--- src/rtl/pcs_rx_decode.sv ---
// Receive PCS decoder: turns aligned, decoded code groups into GMII receive signals,
// captures /C/ configuration registers with ability match, and counts code violations.
module pcs_rx_decode #(
  parameter int unsigned P_MATCH_CNT = 3
) (
  input  logic        i_Clk,
  input  logic        i_ARst_L,
  input  logic        i_Cke,
  input  logic [7:0]  i8_RxCodeGroup,
  input  logic        i_RxCodeCtrl,
  input  logic        i_RxCodeInvalid,
  input  logic        i_RxEven,
  input  logic        i_SyncStatus,
  input  logic        i_ClrErrCnt,
  output logic [7:0]  o8_GmiiRxd,
  output logic        o_GmiiRxDv,
  output logic        o_GmiiRxEr,
  output logic [15:0] o16_RxConfigReg,
  output logic        o_RxConfigValid,
  output logic        o_AbilityMatch,
  output logic        o_RxConfigActive,
  output logic        o_RxIdle,
  output logic [15:0] o16_CodeErrCnt
);

  localparam logic [7:0] L_K28_5 = 8'hBC;
  localparam logic [7:0] L_S     = 8'hFB;
  localparam logic [7:0] L_T     = 8'hFD;
  localparam logic [7:0] L_R     = 8'hF7;
  localparam logic [7:0] L_C1    = 8'hB5;
  localparam logic [7:0] L_C2    = 8'h42;
  localparam logic [7:0] L_I1    = 8'hC5;
  localparam logic [7:0] L_I2    = 8'h50;

  typedef enum logic [3:0] {
    StLinkFailed, StWaitK, StRxK, StRxCb, StRxCc, StIdleD, StReceive, StExtend, StFalseCarrier
  } state_e;

  state_e      r_State;
  logic [7:0]  r_CfgLow;
  logic [2:0]  r_MatchCnt;

  logic        w_Data, w_Kv, w_EvenComma, w_IsS, w_IsT, w_IsR, w_IsCfg, w_IsIdle;
  logic [15:0] w_Commit;
  logic [2:0]  w_MatchNext;

  assign w_Data      = !i_RxCodeInvalid && !i_RxCodeCtrl;
  assign w_Kv        = !i_RxCodeInvalid && i_RxCodeCtrl;
  assign w_EvenComma = w_Kv && (i8_RxCodeGroup == L_K28_5) && i_RxEven;
  assign w_IsS       = w_Kv && (i8_RxCodeGroup == L_S);
  assign w_IsT       = w_Kv && (i8_RxCodeGroup == L_T);
  assign w_IsR       = w_Kv && (i8_RxCodeGroup == L_R);
  assign w_IsCfg     = w_Data && ((i8_RxCodeGroup == L_C1) || (i8_RxCodeGroup == L_C2));
  assign w_IsIdle    = w_Data && ((i8_RxCodeGroup == L_I1) || (i8_RxCodeGroup == L_I2));
  assign w_Commit    = {i8_RxCodeGroup, r_CfgLow};

  // Run length of identical commits, restarting at 1 whenever the value changes.
  assign w_MatchNext = (w_Commit != o16_RxConfigReg) ? 3'd1 :
                       (r_MatchCnt == 3'd7)          ? 3'd7 : r_MatchCnt + 3'd1;

  always_ff @(posedge i_Clk or negedge i_ARst_L) begin
    if (!i_ARst_L) begin
      r_State          <= StLinkFailed;
      r_CfgLow         <= 8'h00;
      r_MatchCnt       <= 3'd0;
      o8_GmiiRxd       <= 8'h00;
      o_GmiiRxDv       <= 1'b0;
      o_GmiiRxEr       <= 1'b0;
      o16_RxConfigReg  <= 16'h0000;
      o_RxConfigValid  <= 1'b0;
      o_AbilityMatch   <= 1'b0;
      o_RxConfigActive <= 1'b0;
      o_RxIdle         <= 1'b0;
    end else if (i_Cke) begin
      o8_GmiiRxd      <= 8'h00;
      o_GmiiRxDv      <= 1'b0;
      o_GmiiRxEr      <= 1'b0;
      o_RxConfigValid <= 1'b0;
      if (!i_SyncStatus) begin
        // Losing sync mid-frame flags the truncated frame with a single error cycle.
        o_GmiiRxEr       <= (r_State == StReceive);
        r_State          <= StLinkFailed;
        r_MatchCnt       <= 3'd0;
        o_AbilityMatch   <= 1'b0;
        o_RxConfigActive <= 1'b0;
        o_RxIdle         <= 1'b0;
      end else begin
        case (r_State)
          StLinkFailed: r_State <= StWaitK;
          StWaitK: if (w_EvenComma) r_State <= StRxK;
          StRxK: begin
            if (w_IsCfg) begin
              r_State          <= StRxCb;
              o_RxConfigActive <= 1'b1;
              o_RxIdle         <= 1'b0;
            end else if (w_IsIdle) begin
              r_State          <= StIdleD;
              o_RxIdle         <= 1'b1;
              o_RxConfigActive <= 1'b0;
              r_MatchCnt       <= 3'd0;
              o_AbilityMatch   <= 1'b0;
            end else begin
              r_State <= StWaitK;
            end
          end
          StRxCb: begin
            if (w_Data) begin
              r_CfgLow <= i8_RxCodeGroup;
              r_State  <= StRxCc;
            end else begin
              r_State <= StWaitK;
            end
          end
          StRxCc: begin
            if (w_Data) begin
              o16_RxConfigReg <= w_Commit;
              o_RxConfigValid <= 1'b1;
              r_MatchCnt      <= w_MatchNext;
              o_AbilityMatch  <= ({29'd0, w_MatchNext} >= P_MATCH_CNT);
            end
            r_State <= StWaitK;
          end
          StIdleD: begin
            if (w_EvenComma) begin
              r_State <= StRxK;
            end else if (w_IsS) begin
              r_State    <= StReceive;
              o_GmiiRxDv <= 1'b1;
              o8_GmiiRxd <= 8'h55;
            end else begin
              r_State    <= StFalseCarrier;
              o_GmiiRxEr <= 1'b1;
              o8_GmiiRxd <= 8'h0E;
            end
          end
          StReceive: begin
            if (w_Data) begin
              o_GmiiRxDv <= 1'b1;
              o8_GmiiRxd <= i8_RxCodeGroup;
            end else if (w_IsT) begin
              r_State <= StExtend;
            end else if (w_EvenComma) begin
              r_State    <= StRxK;
              o_GmiiRxDv <= 1'b1;
              o_GmiiRxEr <= 1'b1;
            end else begin
              o_GmiiRxDv <= 1'b1;
              o_GmiiRxEr <= 1'b1;
              o8_GmiiRxd <= i8_RxCodeGroup;
            end
          end
          StExtend: begin
            if (w_IsR) begin
              o_GmiiRxEr <= 1'b1;
              o8_GmiiRxd <= 8'h0F;
            end else if (w_EvenComma) begin
              r_State <= StRxK;
            end else if (w_IsS) begin
              r_State    <= StReceive;
              o_GmiiRxDv <= 1'b1;
              o8_GmiiRxd <= 8'h55;
            end else begin
              r_State    <= StWaitK;
              o_GmiiRxEr <= 1'b1;
              o8_GmiiRxd <= 8'h1F;
            end
          end
          StFalseCarrier: begin
            if (w_EvenComma) begin
              r_State <= StRxK;
            end else begin
              o_GmiiRxEr <= 1'b1;
              o8_GmiiRxd <= 8'h0E;
            end
          end
          default: r_State <= StLinkFailed;
        endcase
      end
    end
  end

  // Clear bypasses the clock enable so software can reset the count at any time.
  always_ff @(posedge i_Clk or negedge i_ARst_L) begin
    if (!i_ARst_L) begin
      o16_CodeErrCnt <= 16'h0000;
    end else if (i_ClrErrCnt) begin
      o16_CodeErrCnt <= 16'h0000;
    end else if (i_Cke && i_RxCodeInvalid && i_SyncStatus && (o16_CodeErrCnt != 16'hFFFF)) begin
      o16_CodeErrCnt <= o16_CodeErrCnt + 16'd1;
    end
  end

endmodule

--- config.mk ---
export PLATFORM = ihp-sg13g2
export DESIGN_NAME = pcs_rx_decode
export DESIGN_NICKNAME = d
export VERILOG_FILES = /design/src/rtl/pcs_rx_decode.sv
export SDC_FILE = /design/constraint.sdc
export NUM_CORES = 1
export LEC_CHECK = 0
export ABC_AREA = 1
export BUFFER_PORTS_ARGS = -buffer_cell sg13g2_buf_2
export CAP_MARGIN = 20
export CORE_MARGIN = 22
export CORE_UTILIZATION = 55
export CTS_CLUSTER_DIAMETER = 50
export DETAILED_ROUTE_END_ITERATION = 10
export GPL_ROUTABILITY_DRIVEN = 0
export PLACE_DENSITY = 0.84
export SETUP_SLACK_MARGIN = 0.2
export SLEW_MARGIN = 15
export SYNTH_ARGS = -nofsm -noshare
export SYNTH_HDL_FRONTEND = slang
export SYNTH_SLANG_ARGS = --single-unit
--- constraint.sdc ---
create_clock -name i_Clk -period 2 [get_ports i_Clk]
set_input_delay 0.2 -clock i_Clk [delete_from_list [all_inputs] [get_ports i_Clk]]
set_output_delay 0.2 -clock i_Clk [all_outputs]
set_load 0.1 [all_outputs]
==> results of run 1 <==
-- cell usage in the layout (no fill, tap or decap) --
master           instances
sg13g2_buf_1            46
sg13g2_nand2_1          79
sg13g2_dfrbpq_1         55
sg13g2_buf_2            62
sg13g2_o21ai_1          43
sg13g2_dfrbpq_2          6
sg13g2_xnor2_1           4
sg13g2_nand2b_1          3
sg13g2_buf_8            18
sg13g2_nor2_1           43
sg13g2_mux2_1            6
sg13g2_buf_4             3
sg13g2_nand3b_1          2
sg13g2_nor3_2            3
sg13g2_nor3_1           24
sg13g2_nand2_2           4
sg13g2_nor4_1            6
sg13g2_inv_1            65
sg13g2_xor2_1            8
sg13g2_nor2b_1           1
sg13g2_a221oi_1          2
sg13g2_and3_1            1
sg13g2_a21o_1            1
sg13g2_nand4_1           9
sg13g2_and2_1            1
sg13g2_a21oi_1          11
sg13g2_nand3_1          22
sg13g2_a22oi_1          10
-- cell families (layout without fill, tap and decap cells) --
group,count (synthesis),count (layout),synth area share (%)
AOI/OAI and AO/OA,67,67,10.7
xor gates and xnor gates,12,12,2.92
muxes,6,6,1.82
DFF,61,61,50.1
buffers and inverters,72,194,7.02
and+or+nand+nor,198,198,27.4
-- worst max-delay path, delay by kind of cell, from the launching register on --
kind / cells / cell delay, ns
buf+inv: 1 / 0.10
simple gates: 11 / 1.32
flops: 1 / 0.20
-- timing repair --
item | 4_1_cts | 5_1_grt
setup endpoints to repair | 15 | 15
gates resized for setup | 0 | 9
setup buffers | 2 | 12
pin swaps | 2 | 7
-- worst max path at each step --
stage                                        from                        endpoint  slack, ns  depth (start not counted)
finish              o16_CodeErrCnt[0]$_DFFE_PN0P_   o16_CodeErrCnt[5]$_DFFE_PN0P_       0.26                         12
global placement    o16_CodeErrCnt[0]$_DFFE_PN0P_  o16_CodeErrCnt[14]$_DFFE_PN0P_       0.25                         12
global route        o16_CodeErrCnt[0]$_DFFE_PN0P_   o16_CodeErrCnt[5]$_DFFE_PN0P_       0.15                         12
CTS                 o16_CodeErrCnt[0]$_DFFE_PN0P_  o16_CodeErrCnt[14]$_DFFE_PN0P_       0.22                         12
detailed placement  o16_CodeErrCnt[0]$_DFFE_PN0P_  o16_CodeErrCnt[11]$_DFFE_PN0P_       0.15                         12
floorplan           o16_CodeErrCnt[0]$_DFFE_PN0P_  o16_CodeErrCnt[10]$_DFFE_PN0P_       0.20                         11
-- state kept, by name, indices dropped and copies added (netlist names) --
name              flops
o_RxConfigValid       1
o_AbilityMatch        1
r_MatchCnt            3
o_RxIdle              1
o8_GmiiRxd            8
r_CfgLow              8
o_GmiiRxEr            1
o_RxConfigActive      1
r_State               4
o_GmiiRxDv            1
o16_CodeErrCnt       16
o16_RxConfigReg      16
-- final cells by class --
class | instances | area share, %
Sequential cell | 61 | 41.2
Multi-Input combinational cell | 283 | 35.2
Timing Repair Buffer | 101 | 12.3
Clock buffer | 28 | 6.48
Inverter | 62 | 4.63
Clock inverter | 3 | 0.224
-- power groups by stage --
stage,clock [µW],sequential (µW),combinational [µW]
2_1_floorplan,0,1740,56.0
3_3_place_gp,0,1700,165
3_5_place_dp,0,1700,167
4_1_cts,1050,1680,168
5_1_grt,1100,1680,190
6_report,1040,1680,178
-- synthesized netlist by cell type, drive strengths merged --
master | instances | share of area, %
a21o | 1 | 0.21
nand2b | 3 | 0.46
nand2 | 83 | 10
and2 | 1 | 0.15
nand3b | 2 | 0.43
o21ai | 43 | 6.5
a221oi | 2 | 0.49
xor2 | 8 | 1.9
nor2b | 1 | 0.15
nand4 | 9 | 1.6
and3 | 1 | 0.21
nor3 | 27 | 4.5
inv | 62 | 5.7
nor2 | 43 | 5.2
nand3 | 22 | 3.3
nor4 | 6 | 1.1
a21oi | 11 | 1.7
xnor2 | 4 | 0.97
a22oi | 10 | 1.8
mux2 | 6 | 1.8
buf | 10 | 1.4
dfrbpq | 61 | 50
-- through the flow --
step	std cells	cell area, µm²
6_report	538	7280
3_3_place_gp	493	6640
2_1_floorplan	416	5980
5_1_grt	538	7280
4_1_cts	526	7150
3_5_place_dp	493	6640
-- metal layers --
| layer | up-vias | wire (µm) | global-route usage [%] |
|---|---|---|---|
| Metal2 | 1439 | 6620 | 19.6 |
| Metal1 | 1649 | - | - |
| Metal3 | 141 | 5770 | 12.7 |
| Metal5 | - | 0 | 0 |
| Metal4 | 0 | 561 | 0.0639 |
==> out/summary.log, run 1 <==
qor: floorplan.core.rowCount 27
qor: route.wl_per_cell 24.1 µm
qor: route.drtPass1Iterations 5
qor: final_layout.n_fill_cell 531
qor: setup_path.worst-setup-path-type register to register
qor: route.dr_total_vias 3229
qor: grt.grt_usage 7.87%
qor: power.comb_power_share 6.2%
qor: setup_path.timing.rr.end o16_CodeErrCnt[5]$_DFFE_PN0P_
qor: sta.timing.final.setup_violations 0
qor: sta.final_period_util 86.9%
qor: setup_path.critPathMostFrequentCell sg13g2_nand2_2
qor: worst_hold_path.hold_path_class input port to asynchronous set/reset pin
qor: final_layout.final_core_util 68.8%
qor: route.routed_wirelength 12900 µm
qor: yosys.synth_nets 432
qor: power.power.density_cell_area 398 nW/µm²
qor: sta.unrepaired_setup_endpoints_after_global_routing true
qor: grt.grt_start_max_net_pins 17
qor: setup_path.worst-r2r-cell-count 12
qor: cts.clk_pin_slew 0.03 ns
qor: final_layout.syn_to_final_growth 22.0%
qor: floorplan.design.portCount 62
qor: final_layout.antenna-diode-count 0
qor: final_layout.register_area 3000 µm²
qor: power.cellLeakagePower 0.247 µW
qor: setup_path.sort_of_element_at_the_end_of_the_critical_path register
qor: route.initialDrtViolationCount 320
qor: cts.clock_tree.root_cell sg13g2_buf_4
qor: floorplan.die_area 22000 µm²
qor: setup_path.critical_path_data_arrival_time 1.94 ns
qor: setup_path.path_cells nand2_2 -> nor3_2 -> nand4_1 -> nor3_2 -> nand4_1 -> nor3_2 -> nand3_1 -> nand2_2 -> nand2_2 -> buf_4 -> nand2_1 -> nand2_2
qor: power.p_clk_share 35.9%
qor: yosys.post_synth.cell_area_avg 14.3 µm²
qor: sta.drv_slew 0
qor: grt.first_global_vias 3180
qor: place.detailedPlacementHpwl 9810 µm
qor: sta.fin_worst_skew 0.00510 ns
qor: yosys.netlist-cell-type-count 26
qor: sta.fmax 0.576 GHz
qor: cts.numClockSinks 61
qor: setup_path.path_max_fanout 6
qor: cts.tritoncts_clock_tree built
qor: route.drcViolationCount 0
qor: place.number_of_port_buffers 61
qor: setup_path.timing.reg2reg.setup_slack 0.26 ns
qor: final_layout.finish.net_count 542
qor: floorplan.tap_cells 0
qor: cts.tritoncts.num_buffers 17
qor: cts.clock_tree.htree_level_count 4
qor: sta.report.final.hold_viol_count 0
qor: sta.setup-tns-final 0 ns
qor: yosys.mappedNetlistArea 5970 µm²
qor: setup_path.cp.required 2.21 ns
qor: yosys.seq_area_frac_synth 50.1%
qor: sta.fanout_violations 1
qor: cts.clk_path_buf_depth 2
qor: run.drv_cap 0
qor: cts.clock_latency 0.33 ns
qor: floorplan.area_of_the_placeable_core 10600 µm²
qor: setup_path.slowest_stage sg13g2_dfrbpq_2
qor: route.postRouteAntennaNets 0
qor: sta.hold_ws 0.0731 ns
qor: final_layout.area_of_the_multi_input_gates 2570 µm²
qor: status.failed_checks fanout limit
qor: sta.tightestPinTransition 0.283 ns
qor: power.vdd_ir_drop_max 3760 µV
qor: floorplan.floorplan.initialDensity 56.4%
qor: yosys.ys_ff_latch 61
qor: setup_path.worst_path_largest_cell_delay 0.20 ns
qor: setup_path.worstReg2RegStart o16_CodeErrCnt[0]$_DFFE_PN0P_
qor: power.switching_power_of_the_nets 510 µW
qor: power.intPower 2390 µW
qor: grt.grt_overflow 0
qor: power.share_seq_of_total_power 58.0%
qor: setup_path.worst_setup_path_start_kind register
qor: yosys.yosys_warnings 1
qor: final_layout.final_layout_size_suffix_gt1_share 17.8%
qor: place.pre_cts_slack 0.153 ns
qor: status.status finished with violations
qor: power.power_switching_share 17.6%
qor: power.power.total 2900 µW
qor: sta.final_critical_path_required_period 1.74 ns
qor: sta.post-route-worst-setup-slack 0.263 ns
qor: floorplan.dieWidth 148 µm
qor: route.viasPerCell 6.00
qor: sta.slew-limit-headroom 88.7%
qor: floorplan.die-height 148 µm
qor: yosys.synthesis.instances 416
qor: cts.post_cts_hold_buffer_count 0
qor: grt.wire_length_of_the_first_global_routing_pass 19700 µm
qor: grt.grt_antenna_before_repair 0
(Power assumes the default switching activity.)
==> run 2: changes to the inputs <==
ABC_AREA = 0   (was 1)
CORE_ASPECT_RATIO = 1.4   (was unset)
==> out/summary.log, run 2 <==
qor: power.cellLeakagePower 0.268 µW [+8.5%]
qor: setup_path.sort_of_element_at_the_end_of_the_critical_path register
qor: yosys.yosys_warnings 1 [unchanged]
qor: setup_path.path_cells and4_2 -> nand3_1 -> nor4_2 -> nand4_1 -> xor2_1 -> nor2_1
qor: floorplan.core.rowCount 32 [+19%]
qor: yosys.mappedNetlistArea 5920 µm² [-0.88%]
qor: grt.grt_usage 7.91% [+0.041 points]
qor: sta.fmax 0.686 GHz [+19%]
qor: final_layout.final_core_util 65.2% [-3.6 points]
qor: yosys.ys_ff_latch 61 [unchanged]
qor: final_layout.layout_common_cells sg13g2_buf_2, sg13g2_dfrbpq_1, sg13g2_nor2_1, sg13g2_mux2_1, sg13g2_nand2_1
qor: cts.post-cts-setup-buffer-count 0 [-2]
qor: yosys.synthDominantAreaCellType sg13g2_dfrbpq_1
qor: yosys.seq_area_frac_synth 50.5% [+0.44 points]
qor: final_layout.final_layout_size_suffix_gt1_share 19.1% [+1.2 points]
qor: setup_path.worst_path_largest_cell_delay 0.29 ns [+0.09 ns]
qor: yosys.synthesis.instances 335 [-19%]
qor: sta.report.final.hold_viol_count 0 [unchanged]
qor: setup_path.slowest_stage sg13g2_nor4_2
qor: floorplan.dieWidth 132 µm [-11%]
qor: route.initialDrtViolationCount 202 [-37%]
qor: sta.drv_slew 0 [unchanged]
qor: route.wl_per_cell 28.9 µm [+20%]
qor: floorplan.design.portCount 62 [unchanged]
qor: yosys.compound_cell_area_share_of_the_yosys_netlist 6.86% [-3.9 points]
qor: cts.numClockSinks 61 [unchanged]
qor: setup_path.path_max_fanout 6 [unchanged]
qor: route.drt-metal2-wl 7000 µm [+5.7%]
qor: power.power.density_cell_area 394 nW/µm² [-0.93%]
qor: power.switching_power_of_the_nets 420 µW [-18%]
qor: power.intPower 2290 µW [-3.9%]
qor: sta.timing.final.setup_violations 0 [unchanged]
qor: cts.clock_tree.root_cell sg13g2_buf_4
qor: setup_path.worst-setup-path-type register to register
qor: cts.clk_pin_slew 0.03 ns [about the same]
qor: route.drtPass1Iterations 4 [-1]
qor: worst_hold_path.hold_path_class input port to register
qor: status.failed_checks fanout limit
qor: power.p_clk_share 34.8% [-1.1 points]
qor: route.postRouteAntennaNets 0 [unchanged]
qor: final_layout.n_fill_cell 527 [-0.75%]
qor: yosys.synth.mux.area_fraction 7.97% [+6.1 points]
qor: yosys.synth_comb_area_leader simple AND/OR/NAND/NOR gates
qor: status.status finished with violations
qor: cts.cts-resized-gates 0 [unchanged]
qor: setup_path.cp.required 2.20 ns [about the same]
qor: floorplan.die-height 167 µm [+13%]
qor: grt.wire_length_of_the_first_global_routing_pass 19200 µm [-2.6%]
qor: yosys.synth_most_common_cell sg13g2_dfrbpq_1
qor: floorplan.tap_cells 0 [unchanged]
qor: floorplan.floorplan.initialDensity 56.0% [-0.42 points]
qor: sta.final_critical_path_required_period 1.46 ns [-0.279 ns]
qor: cts.clk_path_buf_depth 2 [unchanged]
qor: sta.slew-limit-headroom 86.0% [-2.7 points]
qor: final_layout.syn_to_final_growth 16.4%
qor: grt.grt_start_max_net_pins 17 [unchanged]
qor: cts.clock_tree.htree_level_count 4 [unchanged]
qor: yosys.netlist-cell-type-count 32 [+23%]
qor: sta.fin_worst_skew 0.00802 ns [+0.00292 ns]
qor: yosys.synth_commonest_cells sg13g2_dfrbpq_1, sg13g2_mux2_1, sg13g2_nor2_1, sg13g2_nand2_1, sg13g2_nand3_1
qor: sta.setup-tns-final 0 ns [unchanged]
qor: route.viasPerCell 6.57 [+9.5%]
qor: cts.post_cts_hold_buffer_count 0 [unchanged]
qor: yosys.post_synth_xor_area_fraction 6.87% [+4.0 points]
qor: yosys.yosysTopAreaCellShare 50.5% [+0.44 points]
qor: yosys.synth_top_cells_by_area sg13g2_dfrbpq_1, sg13g2_mux2_1, sg13g2_xnor2_1, sg13g2_nand3_1, sg13g2_nor2_1
qor: setup_path.worst_setup_path_start_kind register
qor: route.drcViolationCount 0 [unchanged]
qor: grt.grt_antenna_before_repair 0 [unchanged]
qor: final_layout.layout.cells.most_common sg13g2_buf_2
qor: power.power_switching_share 15.5% [-2.1 points]
qor: route.routed_wirelength 12300 µm [-5.0%]
qor: cts.tritoncts.num_buffers 17 [unchanged]
qor: yosys.post_synth.cell_area_avg 17.7 µm² [+23%]
qor: place.dp.cells 405 [-18%]
qor: yosys.synth_nets 351 [-19%]
qor: sta.tightestPinTransition 0.352 ns [+0.0689 ns]
qor: floorplan.die_area 22000 µm² [about the same]
qor: place.number_of_port_buffers 61 [unchanged]
qor: sta.fanout_violations 1 [unchanged]
qor: route.total_metal3_wirelength_after_detailed_routing 4540 µm [-21%]
qor: route.top_layer_used Metal4
qor: sta.unrepaired_setup_endpoints_after_global_routing false
qor: yosys.synth_top_flop_cell sg13g2_dfrbpq_1
qor: floorplan.area_of_the_placeable_core 10600 µm² [-0.14%]
qor: final_layout.finish.net_count 440 [-19%]
qor: route.route.metal4.wl 765 µm [+36%]
qor: final_layout.finish.cell_count_without_fillers 425 [-21%]
qor: grt.first_global_vias 2756 [-13%]
qor: route.dr_total_vias 2793 [-14%]
qor: run.drv_cap 0 [unchanged]
qor: cts.tritoncts_clock_tree built
qor: sta.final_period_util 72.9% [-14 points]
qor: final_layout.reg_top3 o16_CodeErrCnt: 16 flops, o16_RxConfigReg: 16 flops
qor: place.detailedPlacementHpwl 9600 µm [-2.1%]
qor: setup_path.critical_path_data_arrival_time 1.66 ns [-0.28 ns]
qor: cts.clock_latency 0.33 ns [about the same]
qor: power.comb_power_share 4.0% [-2.2 points]
qor: power.vdd_ir_drop_max 3040 µV [-19%]
qor: grt.grt_overflow 0 [unchanged]
qor: final_layout.antenna-diode-count 0 [unchanged]
qor: power.share_seq_of_total_power 61.2% [+3.2 points]
qor: yosys.synth_simple_gate_area_share 23.7% [-3.7 points]
==> run 2: cell families (layout without fill, tap and decap cells) <==
kind of cell | Yosys count | in the layout
simple gates | 152 | 152
mux | 26 | 26
buf+inv | 28 | 118
flops | 61 | 61
compound gates | 40 | 40
xor+xnor | 28 | 28
==> run 2: area by class of cell <==
type	instances	area (µm²)	area share, %
sequential	61	2990	43.4
timing repair buffer	86	737	10.7
inverter	12	65.3	0.948
clock buffer	17	392	5.69
multi-input combinational	246	2690	39.0
clock inverter	3	16.3	0.237
==> run 2: power by group through the flow <==
stage	logic [µW]	registers [µW]	clock network, µW
2_1_floorplan	50.5	1690	0
3_3_place_gp	105	1680	0
3_5_place_dp	107	1680	0
4_1_cts	109	1660	965
5_1_grt	118	1660	1010
6_report	109	1660	945
==> run 2: worst paths after layout <==
path	cells after the start	startpoint	slack [ns]	end
max	6	o16_CodeErrCnt[0]$_DFFE_PN0P_	0.54	o16_CodeErrCnt[10]$_DFFE_PN0P_
min	2	i8_RxCodeGroup[1]	0.08	o16_RxConfigReg[9]$_DFFE_PN0P_
max reg2reg	6	o16_CodeErrCnt[0]$_DFFE_PN0P_	0.54	o16_CodeErrCnt[10]$_DFFE_PN0P_
min reg2reg	2	o_RxConfigValid$_DFFE_PN0P_	0.31	o_RxConfigValid$_DFFE_PN0P_
max in group asynchronous	4	i_ARst_L	1.28	r_CfgLow[7]$_DFFE_PN0P_
min in group asynchronous	1	i_ARst_L	0.10	o_AbilityMatch$_DFFE_PN0P_
==> run 2: per-stage QoR <==
step	setup WS [ns]	hold slack, ns	area (µm²)	total power (µW)
4_1_cts	0.541	0.0648	6890	2730
2_1_floorplan	0.311	0.256	5920	1740
5_1_grt	0.409	0.0532	6890	2790
3_3_place_gp	0.548	0.284	6480	1780
6_report	0.542	0.0818	6890	2710
3_5_place_dp	0.470	0.289	6480	1780
==> run 2: worst max-delay path: cells and delay by family (launching register included) <==
family        cells  cell delay, ns
flops             1            0.24
xor+xnor          1            0.12
simple gates      5            0.97
==> run 2: per-layer routing <==
metal   vias up  track usage (%)
Metal3      101             9.88
Metal1     1404                -
Metal4        0            0.336
Metal2     1288             23.1
Metal5        -                0
==> run 3: changes to the inputs <==
CORE_UTILIZATION = 51   (was 55)
PLACE_DENSITY = 0.82   (was 0.84)
clock period = 1.2 ns   (was 2 ns; I/O delays follow)
==> out/summary.log, run 3 (synthesis results as in run 2) <==
qor: sta.final_period_util 106% [+33 points]
qor: place.dp.cells 440 [+8.6%]
qor: route.dr_total_vias 3361 [+20%]
qor: setup_path.critical_path_data_arrival_time 1.48 ns [-0.18 ns]
qor: run.drv_cap 0 [unchanged]
qor: route.route.metal4.wl 1250 µm [+64%]
qor: grt.grt_usage 8.63% [+0.72 points]
qor: sta.report.final.hold_viol_count 0 [unchanged]
qor: floorplan.die_area 23200 µm² [+5.5%]
qor: setup_path.cp-endpoint o16_CodeErrCnt[9]$_DFFE_PN0P_
qor: status.failed_checks fanout limit, setup timing
qor: final_layout.antenna-diode-count 0 [unchanged]
qor: grt.grt_overflow 0 [unchanged]
qor: route.total_metal3_wirelength_after_detailed_routing 5390 µm [+19%]
qor: sta.final_critical_path_required_period 1.27 ns [-0.190 ns]
qor: setup_path.path_max_fanout 3 [-3]
qor: power.vdd_ir_drop_max 4880 µV [+61%]
qor: setup_path.worstReg2RegStart o16_CodeErrCnt[3]$_DFFE_PN0P_
qor: status.status finished with violations
qor: grt.wire_length_of_the_first_global_routing_pass 21500 µm [+12%]
qor: sta.unrepaired_setup_endpoints_after_global_routing true
qor: setup_path.worst_setup_path_start_kind register
qor: route.top_layer_used Metal4
qor: final_layout.finish.net_count 534 [+21%]
qor: setup_path.slowest_stage sg13g2_and4_2
qor: cts.clk_pin_slew 0.03 ns [about the same]
qor: final_layout.final_cell_area 8220 µm² [+19%]
qor: setup_path.cp.required 1.41 ns [-0.79 ns]
qor: final_layout.layout.cells.most_common sg13g2_buf_1
qor: setup_path.worst-setup-path-type register to register
qor: setup_path.worst-r2r-cell-count 8 [+2]
qor: setup_path.worst_path_largest_cell_delay 0.20 ns [-0.09 ns]
qor: power.cellLeakagePower 0.265 µW [-0.90%]
qor: setup_path.path_cells and4_2 -> nand3_1 -> buf_4 -> nor4_2 -> buf_2 -> nand3_1 -> xor2_1 -> nor2_1
qor: sta.post-route-worst-setup-slack -0.0679 ns [-0.610 ns]
qor: route.postRouteAntennaNets 0 [unchanged]
qor: floorplan.area_of_the_placeable_core 11300 µm² [+7.1%]
qor: route.wl_per_cell 28.0 µm [-3.2%]
qor: cts.clock_latency 0.33 ns [about the same]
qor: cts.clock_tree.root_cell sg13g2_buf_4
qor: final_layout.syn_to_final_growth 38.9%
qor: sta.timing.final.setup_violations 9 [+9]
qor: route.routed_wirelength 14800 µm [+21%]
qor: place.placement.cell_area 6900 µm² [+6.5%]
qor: floorplan.die-height 171 µm [+2.8%]
qor: place.number_of_port_buffers 61 [unchanged]
qor: sta.fin_worst_skew 0.00391 ns [-0.00411 ns]
qor: final_layout.finish.cell_count_without_fillers 530 [+25%]
qor: setup_path.timing.rr.end o16_CodeErrCnt[9]$_DFFE_PN0P_
qor: floorplan.dieWidth 135 µm [+2.6%]
qor: place.detailedPlacementHpwl 9910 µm [+3.3%]
qor: final_layout.final_layout_size_suffix_gt1_share 33.4% [+14 points]
qor: cts.tritoncts_clock_tree built
qor: worst_hold_path.hold_path_class input port to asynchronous set/reset pin
qor: setup_path.timing.reg2reg.setup_slack -0.07 ns [-0.61 ns]
qor: grt.grt_start_max_net_pins 17 [unchanged]
qor: route.viasPerCell 6.34 [-3.5%]
qor: floorplan.tap_cells 0 [unchanged]
qor: route.initialDrtViolationCount 343 [+70%]
qor: power.power.density_cell_area 576 nW/µm² [+46%]
qor: route.drcViolationCount 0 [unchanged]
qor: floorplan.floorplan.initialDensity 52.3% [-3.7 points]
qor: sta.slew-limit-headroom 90.0% [+4.0 points]
qor: grt.first_global_vias 3169 [+15%]
qor: setup_path.sort_of_element_at_the_end_of_the_critical_path register
qor: floorplan.core.rowCount 33 [+3.1%]
qor: sta.drv_slew 0 [unchanged]
qor: cts.tritoncts.num_buffers 17 [unchanged]
qor: cts.clk_path_buf_depth 2 [unchanged]
qor: route.drtPass1Iterations 5 [+1]
qor: final_layout.layout_common_cells sg13g2_buf_1, sg13g2_buf_2, sg13g2_dfrbpq_2
qor: place.pre_cts_slack -0.0660 ns [-0.536 ns]
qor: cts.numClockSinks 61 [unchanged]
qor: setup_path.worstSetupStartpoint o16_CodeErrCnt[3]$_DFFE_PN0P_
qor: cts.clock_tree.htree_level_count 4 [unchanged]
qor: sta.tightestPinTransition 0.251 ns [-0.101 ns]
qor: sta.fmax 0.789 GHz [+15%]
qor: floorplan.design.portCount 62 [unchanged]
qor: grt.grt_antenna_before_repair 0 [unchanged]
qor: setup_path.critPathMostFrequentCell sg13g2_nand3_1
qor: final_layout.reg_top3 o16_CodeErrCnt: 16 flops, o16_RxConfigReg: 16 flops
qor: sta.fanout_violations 1 [unchanged]
qor: sta.hold_ws 0.0105 ns [-0.0714 ns]
qor: route.drt-metal2-wl 8200 µm [+17%]
==> run 3: cell count changes in the layout (fill, tap and decap cells not counted), moves of 7 or more <==
cell             previous run  this run
sg13g2_dfrbpq_2             0        38
sg13g2_nand2_2              0         8
sg13g2_buf_4                1         8
sg13g2_dfrbpq_1            61        23
sg13g2_buf_8               16        26
sg13g2_nand2_1             25        17
sg13g2_buf_1               24       103
==> run 3: cell type report <==
type | instances | area (µm²)
multi-input combinational | 246 | 2880
fill | 462 | 3100
inverter | 12 | 65.3
sequential | 61 | 3060
clock buffer | 28 | 472
clock inverter | 3 | 16.3
timing repair buffer | 180 | 1730
==> run 3: how the worst min path moves through the flow <==
| stage | end | slack, ns | cells after the start |
|---|---|---|---|
| 2_1_floorplan | o16_CodeErrCnt[0]$_DFFE_PN0P_ | 0.18 | 1 |
| 3_3_place_gp | o16_CodeErrCnt[15]$_DFFE_PN0P_ | 0.27 | 2 |
| 3_5_place_dp | o16_CodeErrCnt[15]$_DFFE_PN0P_ | 0.26 | 2 |
| 4_1_cts | o8_GmiiRxd[6]$_DFFE_PN0P_ | 0.006 | 1 |
| 5_1_grt | o8_GmiiRxd[6]$_DFFE_PN0P_ | 0.003 | 1 |
| 6_report | o8_GmiiRxd[6]$_DFFE_PN0P_ | 0.01 | 1 |
==> run 3: layer usage <==
metal	track usage, %	vias to the layer above
Metal1	-	1604
Metal2	24.6	1554
Metal3	11.4	203
Metal4	0.227	0
Metal5	0	-
==> run 3: report_power, final <==
group	total, µW	switching (µW)	internal [µW]
clock	1720	611	1110
sequential	2770	6.04	2770
combinational	239	155	84.2
==> run 3: metrics by stage <==
stage / TNS (ns) / total power [µW] / utilization, %
3_3_place_gp: -0.0501 / 3000 / 61.0
3_5_place_dp: -0.208 / 3000 / 61.0
2_1_floorplan: -1.27 / 2910 / -
6_report: -0.247 / 4730 / 72.6
4_1_cts: -0.0462 / 4730 / 69.1
5_1_grt: -1.19 / 4870 / 72.6
==> run 3: critical path, delay by kind of cell, from the launching register on <==
family | cells | cell delay (ns)
xor+xnor | 1 | 0.11
buf+inv | 2 | 0.24
flops | 1 | 0.18
simple gates | 5 | 0.61
==> run 3: what timing repair did <==
item | 4_1_cts | 5_1_grt
pin swaps | 33 | 46
gates resized for setup | 37 | 31
setup endpoints to repair | 58 | 68
endpoints found under the hold margin | 2 | 0
setup buffers | 32 | 26
gates cloned | 0 | 0
hold buffers | 1 | 0
